## src/rtl/cra_diag_seq_if.sv

```systemverilog
// cra_diag_seq_if: console command/response handshake plus CTL DIAG strobes and EBUS data
//   master: console side (drives commands, consumes responses, returns EBUS read data)
//   slave:  cra_diag_seq (accepts commands, drives strobes/diag/EBUS, returns responses)
interface cra_diag_seq_if;
  logic        cmdValid;
  logic        cmdReady;
  logic [1:0]  cmdOp;
  logic [0:10] cmdAdr;
  logic        rspValid;
  logic        rspReady;
  logic [0:10] rspData;
  logic        rspAux;
  logic        diagLoadFunc05x;
  logic        diagReadFunc14x;
  logic [4:6]  diag;
  logic        ebusDriving;
  logic [0:5]  ebusOut;
  logic [0:5]  ebusIn;
  modport master (
    output cmdValid, cmdOp, cmdAdr, rspReady, ebusIn,
    input  cmdReady, rspValid, rspData, rspAux, diagLoadFunc05x, diagReadFunc14x, diag, ebusDriving, ebusOut
  );
  modport slave (
    input  cmdValid, cmdOp, cmdAdr, rspReady, ebusIn,
    output cmdReady, rspValid, rspData, rspAux, diagLoadFunc05x, diagReadFunc14x, diag, ebusDriving, ebusOut
  );
endinterface

```

## src/rtl/cra_diag_seq.sv

```systemverilog
// cra_diag_seq: CRA diag initiator sequencing DIAG LOAD 05x / READ 14x phases
//   clk, RESET: clock and synchronous active-high reset
//   bus (slave): command in, response out, CTL DIAG strobes/diag[4:6], EBUS data out/in
module cra_diag_seq #(
  parameter int STROBE_CYCLES = 2
) (
  input logic          clk,
  input logic          RESET,
  cra_diag_seq_if.slave bus
);
  localparam logic [2:0] S_IDLE = 3'd0;
  localparam logic [2:0] S_PH1  = 3'd1;
  localparam logic [2:0] S_GAP  = 3'd2;
  localparam logic [2:0] S_PH2  = 3'd3;
  localparam logic [2:0] S_RSP  = 3'd4;
  localparam logic [3:0] LP_N   = (STROBE_CYCLES < 1) ? 4'd1 : 4'(STROBE_CYCLES);
  logic [2:0]  r_state;
  logic [3:0]  r_cnt;
  logic [1:0]  r_op;
  logic [0:10] r_adr;
  logic [4:6]  r_diag;
  logic [0:5]  r_ebus;
  logic        r_ld;
  logic        r_rd;
  logic        r_drv;
  logic        r_rsp_v;
  logic [0:10] r_rsp_d;
  logic        r_rsp_aux;
  logic        w_accept;
  logic        w_last;
  logic        w_load;
  logic        w_cmd_load;
  function automatic logic [4:6] f_diag(input logic [1:0] op, input logic ph2);
    f_diag = op == 2'b01 ? {2'b10, ph2} :
             op == 2'b10 ? {2'b01, ph2} :
             op == 2'b00 ? (ph2 ? 3'b001 : 3'b010) : 3'b000;
  endfunction
  assign w_accept   = bus.cmdValid && r_state == S_IDLE;
  assign w_last     = r_cnt == 4'd0;
  assign w_load     = r_op == 2'b00;
  assign w_cmd_load = bus.cmdOp == 2'b00;
  assign bus.cmdReady        = r_state == S_IDLE;
  assign bus.rspValid        = r_rsp_v;
  assign bus.rspData         = r_rsp_d;
  assign bus.rspAux          = r_rsp_aux;
  assign bus.diagLoadFunc05x = r_ld;
  assign bus.diagReadFunc14x = r_rd;
  assign bus.diag            = r_diag;
  assign bus.ebusDriving     = r_drv;
  assign bus.ebusOut         = r_ebus;
  always_ff @(posedge clk) begin
    if (RESET) begin
      r_state   <= S_IDLE;
      r_cnt     <= 4'd0;
      r_op      <= 2'b00;
      r_adr     <= '0;
      r_diag    <= '0;
      r_ebus    <= '0;
      r_ld      <= 1'b0;
      r_rd      <= 1'b0;
      r_drv     <= 1'b0;
      r_rsp_v   <= 1'b0;
      r_rsp_d   <= '0;
      r_rsp_aux <= 1'b0;
    end else begin
      case (r_state)
        S_IDLE: if (w_accept) begin
          r_op    <= bus.cmdOp;
          r_adr   <= bus.cmdAdr;
          r_state <= S_PH1;
          r_cnt   <= LP_N - 4'd1;
          r_diag  <= f_diag(bus.cmdOp, 1'b0);
          r_ld    <= w_cmd_load;
          r_rd    <= !w_cmd_load;
          r_drv   <= w_cmd_load;
          r_ebus  <= w_cmd_load ? {1'b0, bus.cmdAdr[0:4]} : 6'd0;
        end
        S_PH1: if (w_last) begin
          // RDSP is single-phase and skips the gap straight into the response
          r_state   <= r_op == 2'b11 ? S_RSP : S_GAP;
          r_rsp_v   <= r_op == 2'b11;
          r_diag    <= '0;
          r_ebus    <= '0;
          r_ld      <= 1'b0;
          r_rd      <= 1'b0;
          r_drv     <= 1'b0;
          r_rsp_d   <= w_load ? r_rsp_d : {5'b0, bus.ebusIn};
          r_rsp_aux <= 1'b0;
        end else begin
          r_cnt <= r_cnt - 4'd1;
        end
        S_GAP: begin
          r_state <= S_PH2;
          r_cnt   <= LP_N - 4'd1;
          r_diag  <= f_diag(r_op, 1'b1);
          r_ld    <= w_load;
          r_rd    <= !w_load;
          r_drv   <= w_load;
          r_ebus  <= w_load ? r_adr[5:10] : 6'd0;
        end
        S_PH2: if (w_last) begin
          r_state   <= S_RSP;
          r_rsp_v   <= 1'b1;
          r_diag    <= '0;
          r_ebus    <= '0;
          r_ld      <= 1'b0;
          r_rd      <= 1'b0;
          r_drv     <= 1'b0;
          // PH1 sample already sits in the low six bits
          r_rsp_d   <= w_load ? r_adr : {bus.ebusIn[1:5], r_rsp_d[5:10]};
          r_rsp_aux <= w_load ? 1'b0 : bus.ebusIn[0];
        end else begin
          r_cnt <= r_cnt - 4'd1;
        end
        S_RSP: if (bus.rspReady) begin
          r_rsp_v <= 1'b0;
          r_state <= S_IDLE;
        end
        default: r_state <= S_IDLE;
      endcase
    end
  end
endmodule
```

## src/flat_wrapper.sv

```systemverilog
// flat-port wrapper written by rule: the top's interface ports become plain ports
module cra_diag_seq_flat 
#(
  parameter int STROBE_CYCLES = 2
)
  (clk, RESET, bus_cmdValid, bus_cmdOp, bus_cmdAdr, bus_rspReady, bus_ebusIn, bus_cmdReady, bus_rspValid, bus_rspData, bus_rspAux, bus_diagLoadFunc05x, bus_diagReadFunc14x, bus_diag, bus_ebusDriving, bus_ebusOut);
  cra_diag_seq_if bus_i ();
  input logic clk;
  input logic RESET;
  input wire logic [$bits(bus_i.cmdValid)-1:0] bus_cmdValid;
  input wire logic [$bits(bus_i.cmdOp)-1:0] bus_cmdOp;
  input wire logic [$bits(bus_i.cmdAdr)-1:0] bus_cmdAdr;
  input wire logic [$bits(bus_i.rspReady)-1:0] bus_rspReady;
  input wire logic [$bits(bus_i.ebusIn)-1:0] bus_ebusIn;
  output wire logic [$bits(bus_i.cmdReady)-1:0] bus_cmdReady;
  output wire logic [$bits(bus_i.rspValid)-1:0] bus_rspValid;
  output wire logic [$bits(bus_i.rspData)-1:0] bus_rspData;
  output wire logic [$bits(bus_i.rspAux)-1:0] bus_rspAux;
  output wire logic [$bits(bus_i.diagLoadFunc05x)-1:0] bus_diagLoadFunc05x;
  output wire logic [$bits(bus_i.diagReadFunc14x)-1:0] bus_diagReadFunc14x;
  output wire logic [$bits(bus_i.diag)-1:0] bus_diag;
  output wire logic [$bits(bus_i.ebusDriving)-1:0] bus_ebusDriving;
  output wire logic [$bits(bus_i.ebusOut)-1:0] bus_ebusOut;
  assign bus_i.cmdValid = bus_cmdValid;
  assign bus_i.cmdOp = bus_cmdOp;
  assign bus_i.cmdAdr = bus_cmdAdr;
  assign bus_i.rspReady = bus_rspReady;
  assign bus_i.ebusIn = bus_ebusIn;
  assign bus_cmdReady = bus_i.cmdReady;
  assign bus_rspValid = bus_i.rspValid;
  assign bus_rspData = bus_i.rspData;
  assign bus_rspAux = bus_i.rspAux;
  assign bus_diagLoadFunc05x = bus_i.diagLoadFunc05x;
  assign bus_diagReadFunc14x = bus_i.diagReadFunc14x;
  assign bus_diag = bus_i.diag;
  assign bus_ebusDriving = bus_i.ebusDriving;
  assign bus_ebusOut = bus_i.ebusOut;
  cra_diag_seq #(.STROBE_CYCLES(STROBE_CYCLES)) u_core (.clk(clk), .RESET(RESET), .bus(bus_i));
endmodule
```

## config.mk

```make
export PLATFORM = ihp-sg13g2
export DESIGN_NAME = cra_diag_seq_flat
export DESIGN_NICKNAME = d
export VERILOG_FILES = /design/src/rtl/cra_diag_seq_if.sv /design/src/rtl/cra_diag_seq.sv /design/src/flat_wrapper.sv
export SDC_FILE = /design/constraint.sdc
export NUM_CORES = 1
export LEC_CHECK = 0
export BUFFER_PORTS_ARGS = -buffer_cell sg13g2_buf_4
export CAP_MARGIN = 20
export CORE_MARGIN = 20
export CORE_UTILIZATION = 55
export DETAILED_ROUTE_END_ITERATION = 16
export MAX_ROUTING_LAYER = Metal4
export PLACE_DENSITY = 0.88
export SYNTH_ARGS = -nofsm -noshare
export SYNTH_HDL_FRONTEND = slang
export SYNTH_SLANG_ARGS = --single-unit
```

## constraint.sdc

```tcl
create_clock -name clk -period 2.5 [get_ports clk]
set_input_delay 0.375 -clock clk [delete_from_list [all_inputs] [get_ports clk]]
set_output_delay 0.375 -clock clk [all_outputs]
set_load 0.005 [all_outputs]
```

Yosys cells after proc, flatten, opt, wreduce, memory -nomap -nowiden
Cells that the tools add are included.
{"block": "classes", "n_addsub": 1, "reduce_logical": 19, "n_mux": 40, "eq_ne": 17}
{"op": "11-bit two-way mux", "n": 4}
{"op": "3-bit two-way mux", "n": 11}
{"op": "11-bit one-hot mux with 2 select lines", "n": 1}
{"op": "6-bit two-way mux", "n": 3}
{"op": "6-bit one-hot mux with 3 select lines", "n": 1}
{"op": "3-bit one-hot mux with 5 select lines", "n": 1}
{"op": "4-bit one-hot mux with 3 select lines", "n": 1}
{"op": "4-bit AND reduction", "n": 3}
{"op": "2-bit by 1-bit inequality test with 1-bit output, second input constant", "n": 5}
{"op": "1-bit two-way mux", "n": 9}
{"op": "1-bit one-hot mux with 3 select lines", "n": 3}
{"op": "3-bit one-hot mux with 3 select lines", "n": 1}
{"op": "3-bit AND reduction", "n": 3}
{"op": "4-bit two-way mux", "n": 2}
{"op": "2-bit equality test, second input constant", "n": 3}
{"op": "3-bit by 2-bit equality test with 1-bit output, second input constant", "n": 2}
{"op": "2-bit inequality test, second input constant", "n": 3}
{"op": "3-bit nonzero test", "n": 2}
{"op": "5-bit two-way mux", "n": 1}
{"op": "5-bit AND reduction", "n": 1}
{"op": "2-bit by 1-bit equality test with 1-bit output, second input constant", "n": 2}
{"op": "2-bit zero test", "n": 2}
{"op": "4-bit zero test", "n": 1}
{"op": "4-bit by 1-bit subtractor with 4-bit output, second input constant", "n": 1}
{"op": "10 further kinds", "n": 11}
{"block": "word_totals", "elab_cells": 89, "in_bits": 23, "regBits": 44, "output_inout_bits": 26}

Depth between registers and ports, before layout
Gate-level depths: netlist of the first run.
{"block": "logic_depth", "ltp_word": 6, "ltp_mapped": 6, "ltp_nobuf": 4}

Least setup slack after synthesis of the first run
No wires, ideal clock.
{"block": "synth_timing", "kind": "register -> register", "from": "register u_core.r_cnt[0]", "to": "register u_core.r_rsp_d (netlist bit u_core.bus.rspData[5])", "path_buffers": 0, "t_required_ns": 2.359, "stages_incl_launch_ff": 5, "slack_ns": 1.363, "synth_period_minus_slack_ns": 1.137, "setup_ns": 0.141, "t_arrival_ns": 0.996, "cell_sequence": "dfrbpq_1 or2_1 nor4_2 nand3_1 a221oi_1"}
{"block": "synth_via", "elab_chain_len": 3, "elab_cells_between_ends": 4, "cone_classes": "2 x eq/ne; 2 x reduce/logical"}
{"item": "from (decl)", "line_no": "cra_diag_seq.sv:18", "source": "logic [3:0] r_cnt;"}
{"item": "from (signal assigned)", "line_no": "cra_diag_seq.sv:71", "source": "r_cnt <= LP_N - 4'd1;"}
{"item": "from (signal assigned)", "line_no": "cra_diag_seq.sv:90", "source": "r_cnt <= r_cnt - 4'd1;"}
{"item": "from (signal assigned)", "line_no": "cra_diag_seq.sv:94", "source": "r_cnt <= LP_N - 4'd1;"}
{"item": "4-bit zero test (*)", "line_no": "cra_diag_seq.sv:39", "source": "assign w_last = r_cnt == 4'd0;"}
{"item": "2-bit by 1-bit inequality test with 1-bit output (no line)"}
{"item": "5-bit AND reduction (no line) (*)"}
{"item": "to (signal assigned)", "line_no": "cra_diag_seq.sv:87", "source": "r_rsp_d <= w_load ? r_rsp_d : {5'b0, bus.ebusIn};"}
{"item": "to (signal assigned)", "line_no": "cra_diag_seq.sv:110", "source": "r_rsp_d <= w_load ? r_adr : {bus.ebusIn[1:5], r_rsp_d[5:10]};"}
{"item": "to (decl)", "line_no": "cra_diag_seq.sv:27", "source": "logic [0:10] r_rsp_d;"}
Every way passes the cells marked *; elsewhere a longest branch is shown, timed or not.
A chain may end at the register's enable or synchronous reset.

Worst setup path after layout of the first run
{"block": "layout_timing", "from": "register u_core.r_state[0]", "to": "output bus_cmdReady"}
{"block": "layout_via", "elab_chain_len": 1}
{"item": "from (decl)", "line_no": "cra_diag_seq.sv:17", "source": "logic [2:0] r_state;"}
{"item": "from (signal assigned)", "line_no": "cra_diag_seq.sv:80", "source": "r_state <= r_op == 2'b11 ? S_RSP : S_GAP;"}
{"item": "3-bit zero test", "line_no": "cra_diag_seq.sv:42", "source": "assign bus.cmdReady = r_state == S_IDLE;"}
{"item": "to (decl)", "line_no": "flat_wrapper.sv:15", "source": "output wire logic [$bits(bus_i.cmdReady)-1:0] bus_cmdReady;"}
No other way between the ends.

==> results of run 1 <==
## worst max-delay path: stages, from the launching register on
cell and delay, ns:
dfrbpq_1 0.22, buf_1 0.16, nor3_1 0.33, buf_4 0.20
## Yosys cell counts (7+ instances only)
library cell / number
dfrbpq_1: 44
nand2_1: 37
a21oi_1: 33
o21ai_1: 17
buf_1: 15
nor3_1: 14
nand2b_1: 11
inv_1: 10
nor2_1: 10
a221oi_1: 9
or2_1: 9
nand4_1: 7
## report_power, final
group          internal [uW]  switching (uW)
logic                    121             138
clock network            137             161
registers               1020            27.1
## flip-flops by register name, indices dropped and copies added (netlist names)
register                    cells
u_core.bus.rspData             11
u_core.r_adr                   11
u_core.bus.ebusOut              6
u_core.r_cnt                    4
u_core.bus.diag                 3
u_core.r_state                  3
u_core.r_op                     2
u_core.bus.diagLoadFunc05x      1
u_core.bus.diagReadFunc14x      1
u_core.bus.rspAux               1
u_core.bus.rspValid             1
## cell families (layout without fill, tap and decap cells)
kind of cell,count (synthesis),after routing
other,1,44
AND/OR/NAND/NOR,109,109
AO/OA/AOI/OAI,65,65
buffers and inverters,26,91
flip-flops,44,44
multiplexers,5,5
## layer usage
layer | vias up | global-route usage (%) | wire length, um
Metal5 | - | - | 0
Metal1 | 1088 | - | -
Metal2 | 900 | 20.2 | 4490
Metal3 | 41 | 11.1 | 3560
Metal4 | 0 | 0 | 236
## stage by stage
step / power (uW) / area, um2 / std cells
floorplan: 1210 / 4360 / 293
global placement: 1310 / 5080 / 345
detailed placement: 1320 / 5080 / 345
CTS: 1610 / 5230 / 358
global route: 1670 / 5230 / 358
finish: 1610 / 5230 / 358
## final cells by class
type | count | area [um2] | area share [%]
Multi-Input combinational cell | 179 | 1710 | 32.6
Clock inverter | 4 | 21.8 | 0.416
Sequential cell | 44 | 2160 | 41.2
Timing Repair Buffer | 68 | 842 | 16.1
Inverter | 10 | 54.4 | 1.04
Clock buffer | 9 | 131 | 2.50
Tie cell | 44 | 319 | 6.10
## how the worst max path moves through the flow
stage                                 end  slack (ns)  cells after the start
finish                       bus_cmdReady        0.99                      3
global route                 bus_cmdReady        0.91                      3
CTS                          bus_cmdReady         1.0                      3
detailed placement  u_core.bus.ebusOut[1]        1.08                      6
global placement          u_core.r_adr[0]        1.16                      6
floorplan           u_core.bus.rspData[5]        1.36                      4
==> summary.txt, run 1 <==
Timing
  • Number of max-fanout violations in the final report: 0
  • Count of endpoints failing setup in the final report: 0
  • Final worst clock skew: 0.00742 ns
  • Final count of hold timing violations: 0
  • Min Clock Period, post-route: 1.51 ns
  • Measured slew at the worst slew-check pin: 0.369 ns
  • WHS: 0.291 ns
  • Fmax: 662 MHz
  • Final total negative setup slack: 0 ns
  • Slew HR: 85.3%
  • Ratio of final minimum period to clock period: 60.4%
  • Unrepaired setup endpoints after global routing: false
  • Slack of the critical path: 0.990 ns
  • Number of slew-limit violations in the final report: 0

Worst setup path
  • Worst reg2reg endpoint: u_core.r_adr[2]
  • Origin of the critical flop-to-flop path: u_core.r_state[0]
  • Register-to-Register Setup Slack: 1.06 ns
  • Critical Path AT: between 1 and 1.5 ns
  • Launching element of the worst setup path: u_core.r_state[0]
  • Required time of the critical path: approximately 2.1 ns
  • Reg2Reg Depth: 6
  • Peak fanout along the critical path: 8
  • Nature of the critical path startpoint: flop
  • Kind of end point of the critical path: output pin
  • Critical path type: flop to output pin

Run
  • MaxCap Viol Count: 0

Yosys
  • Ys Warns: 1
  • Top FF cell, synth: dfrbpq_1
  • Cell types with the largest area share after synthesis: dfrbpq_1 (53%), a21oi_1 (7.4%), nand2_1 (6.6%)
  • Sequential area share after synthesis: 53.3%
  • Proportion of netlist area held by the largest area contributor: roughly 53%
  • XOR/XNOR share of the synthesized area: 0%
  • Dominant combinational cell family by area after synthesis: simple AND/OR/NAND/NOR gates
  • Synthesized area divided by synthesized cell count: 16.2 um2
  • Area share of and/or/nand/nor cells after synthesis: 23.8%
  • Synthesized netlist cell count: 250
  • Yosys top cell by area: dfrbpq_1
  • Compound-gate portion of the synthesized area: 16.1%
  • Number of storage elements in the synthesis netlist: 44
  • Number of unique standard cell types used by synthesis: 25
  • Share of cell area taken by muxes after synthesis: 2.24%
  • Summed instance area of the synthesized netlist: 4050 um2

Clock network
  • Clock slew at reported path FFs: ~0.04 ns
  • Source-to-sink clock delay at the later pin of the worst-skew pair: 0.23 ns
  • Number of resized instances in the post-cts repair step: 0
  • Clock tree root buffer cell: buf_4
  • Post-cts hold buffer count: 0
  • CTS Buf Count: 9
  • Maximum buffer depth of the clock tree: 2
  • Total clock sinks: 44
  • Deepest level of the CTS H-tree: 3
  • Clock tree from TritonCTS: done
  • Setup Fix Bufs, Post-CTS: 0

Floorplan
  • Die Footprint: between 15,000 and 20,000 um2
  • Starting utilization of the core area: 59.7%
  • Number of placed I/O pins: 49
  • Die height: 126 um
  • Std-Cell Rows: 21
  • Tap Count: 0
  • Overall die width: ~130 um
  • Core Area: between 6000 and 7000 um2

Min path
  • Worst hold-check path type: input pin to flop
  • Capture endpoint of the worst hold path: u_core.bus.diag[6]
  • Number of stages on the worst hold path: 2
  • Hold path start: RESET

Drt
  • Detail-routed net length per standard cell: 23.1 um
  • Violation count after the first detailed-route iteration: 127
  • Detail Route Antenna Nets: 0
  • First-pass detailed-route iteration total: 4
  • DRC violation count after routing: 0
  • Number of vias after detailed routing: 2,029
  • Via-to-Cell Ratio: about 5.7
  • WL final: 8280 um

Layout
  • Share of cells above drive strength 1: 16.5%
  • Count of nets after finishing: 379
  • Leading cell types in the layout, fill and taps excluded: buf_4 (57), dfrbpq_1 (44), tiehi (44)
  • Core Util, Final: 77.1%
  • Area Growth Syn to Fin: 29.2%
  • Most common library cell in the layout ignoring fill and taps: buf_4
  • Number of fillers in the final layout: 329
  • Antenna cell count: 0

Power and ir drop
  • Pwr per Cell Area: 307 nW/um2
  • Pleak: 0.121 uW
  • Worst voltage drop across the vdd grid: about 3 mV

Placed design
  • Place WS: 1.08 ns
  • Detail Placement HPWL: 6840 um
  • Number of buffer cells added on primary ports: 48
  • Weighted congestion at the end of routability-driven global placement: 0.667

Global route
  • Overflow after GRT: 0
  • Pin count of the biggest net entering global routing: 9
  • GR Util All Layers: 10.5%
  • Antenna violations before repair: 0
  • Global-route wire length before repair: roughly 13,000 um
  • Via count of the first global-routing pass: 2,106

Run status
  • Outcome: completed
Power figures use the tool's default switching activity.
==> run 2, diff against run 1 <==
CORE_UTILIZATION = 50   (was 55)
PLACE_DENSITY = 0.85   (was 0.88)
clock period = 1.2 ns   (was 2.5 ns; I/O delays follow)
==> summary.txt, run 2 (synthesis results as in run 1) <==
Run status
  • Outcome: completed

Floorplan
  • Die Footprint: 16,900 um2
  • Std-Cell Rows: 23
  • Number of placed I/O pins: 49
  • Core Area: 7800 um2
  • Die height: roughly 130 um
  • Overall die width: between 100 and 150 um
  • Tap Count: 0
  • Starting utilization of the core area: about half

Timing
  • Min Clock Period, post-route: 1.11 ns
  • Count of endpoints failing setup in the final report: 0
  • Ratio of final minimum period to clock period: 92.2%
  • Measured slew at the worst slew-check pin: 0.289 ns
  • Number of slew-limit violations in the final report: 0
  • Slack of the critical path: around 0.093 ns
  • Fmax: 904 MHz
  • Unrepaired setup endpoints after global routing: false
  • Slew HR: 88.5%
  • Number of max-fanout violations in the final report: 0
  • Final worst clock skew: 0.00393 ns
  • Final count of hold timing violations: 0
  • Final total negative setup slack: 0 ns

Clock network
  • Source-to-sink clock delay at the later pin of the worst-skew pair: ~0.23 ns
  • Clock tree root buffer cell: buf_4
  • Post-cts hold buffer count: 0
  • Maximum buffer depth of the clock tree: 2
  • Clock slew at reported path FFs: 0.04 ns
  • Total clock sinks: 44
  • Clock tree from TritonCTS: done
  • CTS Buf Count: 9
  • Deepest level of the CTS H-tree: 3

Power and ir drop
  • Worst voltage drop across the vdd grid: 3.53 mV
  • Pwr per Cell Area: roughly 620 nW/um2
  • Power consumption: 3380 uW
  • Pleak: 0.179 uW

Layout
  • Area Growth Syn to Fin: 34.1%
  • Antenna cell count: 0
  • Final standard cell count with taps included and fillers excluded: 379
  • Most common library cell in the layout ignoring fill and taps: buf_4
  • Total area of multi-input combinational cells: 1710 um2
  • Area occupied by registers: 2160 um2
  • Count of nets after finishing: 400
  • Share of cells above drive strength 1: 19.0%
  • Leading cell types in the layout, fill and taps excluded: buf_4 (57), tiehi (44), dfrbpq_1 (43)
  • Layout Cell Area excl Fill: about 5400 um2
  • Number of fillers in the final layout: 385

Worst setup path
  • Critical Path AT: between 1 and 1.5 ns
  • Peak fanout along the critical path: 6
  • Kind of end point of the critical path: flop
  • Cell class contributing the biggest share of worst-path delay: compound AO/OA/AOI/OAI gates
  • Critical path cell sequence: or4_1, a221oi_1, buf_2, buf_2, o21ai_1, a21oi_1
  • Nature of the critical path startpoint: flop
  • Largest stage delay on the critical path: approximately 0.22 ns
  • Required time of the critical path: between 1 and 1.5 ns
  • Critical path type: flop to flop
  • Dominant cell type by count on the critical path: buf_2
  • Cell at the slowest stage of the critical path: dfrbpq_1
  • Number of buffer and inverter instances along the worst setup path: 2

Run
  • MaxCap Viol Count: 0

Global route
  • Global-route wire length before repair: between 10,000 and 15,000 um
  • GR Util All Layers: under 10%
  • Overflow after GRT: 0
  • Antenna violations before repair: 0
  • Pin count of the biggest net entering global routing: 9
  • Via count of the first global-routing pass: between 2,000 and 2,500

Drt
  • DRC violation count after routing: 0
  • Violation count after the first detailed-route iteration: 130
  • Detail-routed net length per standard cell: 21.6 um
  • Via-to-Cell Ratio: approximately 5.6
  • First-pass detailed-route iteration total: 4
  • Detail Route Antenna Nets: 0
  • Number of vias after detailed routing: 2,132
  • WL final: 8200 um

Placed design
  • Number of buffer cells added on primary ports: 48
  • Weighted congestion at the end of routability-driven global placement: between 0.6 and 0.7
  • Place WS: 0.0136 ns
  • Number of placed instances with taps included: 363
  • Detail Placement HPWL: slightly below 7000 um
  • Cell area after placement: 5240 um2

Min path
  • Worst hold-check path type: input pin to flop
==> run 2: cell count changes in the layout (fill, tap and decap cells not counted) <==
cell and change:
buf_1 +10, buf_2 +10, buf_8 +1, dfrbpq_1 -1, dfrbpq_2 +1, nor3_1 -1, nor3_2 +1
==> run 2: per-stage QoR <==
step,hold slack [ns],utilization [%]
4_1_cts,0.0912,69.2
3_3_place_gp,0.287,67.1
2_1_floorplan,0.267,-
6_report,0.100,69.5
3_5_place_dp,0.289,67.1
5_1_grt,0.0866,69.5
==> run 2: metal layers <==
layer / track usage, % / vias up / wire, um / share of wire, %
Metal4: 0.166 / 0 / 270 / 3.3
Metal5: - / - / 0 / 0
Metal1: - / 1126 / - / -
Metal3: 10.9 / 67 / 3620 / 44
Metal2: 17.9 / 939 / 4310 / 53
==> run 2: worst paths after layout <==
check / from / end / slack [ns] / cells after the start
max: u_core.r_cnt[1] / u_core.bus.ebusOut[5] / 0.09 / 6
min: RESET / u_core.r_cnt[0] / 0.10 / 2
max reg2reg: u_core.r_cnt[1] / u_core.bus.ebusOut[5] / 0.09 / 6
min reg2reg: u_core.bus.diag[4] / u_core.bus.diag[4] / 0.30 / 2
==> run 2: where the power goes <==
group / switching (uW) / internal [uW] / total [uW]
clock: 318 / 285 / 604
sequential: 53.1 / 2130 / 2180
combinational: 296 / 296 / 592
==> run 2: area by class of cell <==
cell class / count / area share [%]
multi-input cells: 179 / 31.6
flip-flops and latches: 44 / 39.8
clock buffers: 9 / 2.41
inverters: 10 / 1.00
tie cells: 44 / 5.88
clock inverters: 4 / 0.401
repair buffers: 89 / 19.0
==> run 2: timing repair <==
| action | 4_1_cts | 5_1_grt |
|---|---|---|
| setup buffers | 1 | 2 |
| setup endpoints to repair | 1 | 27 |
| pin swaps | 1 | 3 |
| gates resized for setup | 0 | 4 |
| gates cloned | 0 | 0 |
==> run 3, diff against run 2 <==
CELL_PAD_IN_SITES_DETAIL_PLACEMENT = 1   (was unset)
CELL_PAD_IN_SITES_GLOBAL_PLACEMENT = 2   (was unset)
CORE_UTILIZATION = 32   (was 50)
PLACE_DENSITY = 0.84   (was 0.85)
==> summary.txt, run 3 (synthesis results as in run 1) <==
Timing
  • Number of slew-limit violations in the final report: 0
  • Final total negative setup slack: 0 ns
  • Min Clock Period, post-route: roughly 1.1 ns
  • Final count of hold timing violations: 0
  • Fmax: 899 MHz
  • Count of endpoints failing setup in the final report: 0
  • Measured slew at the worst slew-check pin: 0.281 ns
  • WHS: 0.110 ns
  • Ratio of final minimum period to clock period: 92.7%
  • Number of max-fanout violations in the final report: 0
  • Final worst clock skew: ~0.0055 ns
  • Slew HR: 88.8%
  • Unrepaired setup endpoints after global routing: false

Run status
  • Outcome: completed

Global route
  • Pin count of the biggest net entering global routing: 9
  • GR Util All Layers: 8.04%
  • Antenna violations before repair: 0
  • Overflow after GRT: 0
  • Global-route wire length before repair: 15,100 um
  • Via count of the first global-routing pass: 2,370

Drt
  • First-pass detailed-route iteration total: 4
  • WL final: ~9500 um
  • DRC violation count after routing: 0
  • Violation count after the first detailed-route iteration: 51
  • Detail-routed net length per standard cell: approximately 25 um
  • Number of vias after detailed routing: 2,074
  • Detail Route Antenna Nets: 0
  • Via-to-Cell Ratio: 5.46

Clock network
  • Post-cts hold buffer count: 0
  • Source-to-sink clock delay at the later pin of the worst-skew pair: between 0.2 and 0.25 ns
  • Clock tree from TritonCTS: done
  • Maximum buffer depth of the clock tree: 2
  • Clock slew at reported path FFs: approximately 0.050 ns
  • Deepest level of the CTS H-tree: 3
  • Total clock sinks: between 40 and 50
  • CTS Buf Count: 9
  • Clock tree root buffer cell: buf_4

Power and ir drop
  • Pleak: 0.415 uW
  • Worst voltage drop across the vdd grid: 5.21 mV
  • Pwr per Cell Area: 629 nW/um2

Floorplan
  • Tap Count: 0
  • Die height: approximately 150 um
  • Overall die width: about 150 um
  • Die Footprint: 23,200 um2
  • Starting utilization of the core area: 33.0%
  • Std-Cell Rows: 29
  • Number of placed I/O pins: 49
  • Core Area: 12,300 um2

Worst setup path
  • Origin of the critical flop-to-flop path: u_core.r_cnt[0]
  • Peak fanout along the critical path: 7
  • Reg2Reg Depth: 6
  • Worst reg2reg endpoint: u_core.bus.ebusOut[1]
  • Critical Path AT: between 1 and 1.5 ns
  • Required time of the critical path: roughly 1.3 ns
  • Kind of end point of the critical path: flop
  • Nature of the critical path startpoint: flop
  • Register-to-Register Setup Slack: 0.09 ns
  • Critical path type: flop to flop

Placed design
  • Number of buffer cells added on primary ports: 48
  • Detail Placement HPWL: 7810 um
  • Weighted congestion at the end of routability-driven global placement: roughly 0.65

Min path
  • Capture endpoint of the worst hold path: u_core.bus.rspValid
  • Number of stages on the worst hold path: 2
  • Worst hold-check path type: input pin to flop
  • Hold path start: bus_rspReady

Layout
  • Core Util, Final: 44.2%
  • Antenna cell count: 0
  • Most common library cell in the layout ignoring fill and taps: buf_4
  • Leading cell types in the layout, fill and taps excluded: buf_4 (59), tiehi (44), dfrbpq_1 (40)
  • Number of fillers in the final layout: 898
  • Count of nets after finishing: 401
  • Area Growth Syn to Fin: 34.0%
  • Share of cells above drive strength 1: 18.7%

Run
  • MaxCap Viol Count: 0
run 3: per-layer routing:
metal | wire length [um] | global-route usage, %
Metal2 | 5230 | 14.7
Metal3 | 4240 | 9.08
Metal4 | 5 | 0
Metal5 | 0 | -
run 3: worst max-delay path, stage by stage, from the launching register on:
cell and delay, ns:
dfrbpq_2 0.22, or4_1 0.22, a221oi_1 0.13, buf_2 0.14, buf_1 0.13, o21ai_1 0.09, a21oi_1 0.07
run 3: metrics by stage:
step	total power [uW]	instance area (um2)	setup slack (ns)	std cells
after floorplan	2510	4360	0.0632	293
after global placement	2780	5230	0.0979	363
after detailed placement	2800	5230	0.0284	363
after CTS	3430	5380	0.00544	376
after global routing	3570	5420	0.000849	380
final	3410	5420	0.0879	380
run 3: how the worst max path moves through the flow:
stage,from,to,slack (ns),cells after the start
6_report,u_core.r_cnt[0],u_core.bus.ebusOut[1],0.09,6
5_1_grt,u_core.r_cnt[0],u_core.bus.ebusOut[2],0.0008,6
4_1_cts,u_core.r_cnt[0],u_core.bus.rspData[0],0.005,5
3_5_place_dp,u_core.r_cnt[0],u_core.bus.rspData[0],0.03,5
3_3_place_gp,u_core.r_cnt[0],u_core.bus.ebusOut[5],0.1,6
2_1_floorplan,u_core.r_cnt[0],u_core.bus.rspData[5],0.06,4
run 3: layout make-up:
type	count	area, um2	share of cell area, %
Clock buffer	9	131	2.41
Clock inverter	4	21.8	0.401
Inverter	10	54.4	1.00
Multi-Input combinational cell	179	1710	31.5
Sequential cell	44	2160	39.9
Tie cell	44	319	5.89
Timing Repair Buffer	90	1030	18.9
run 3: timing repair:
| action | 4_1_cts | 5_1_grt |
|---|---|---|
| setup buffers | 0 | 4 |
| endpoints found under the setup margin | 0 | 22 |
| gates resized for setup | 0 | 6 |
run 3: report_power, final:
part / internal, uW / switching, uW
sequential: 2130 / 54.6
clock: 286 / 344
combinational: 294 / 305
total: 2710 / 703
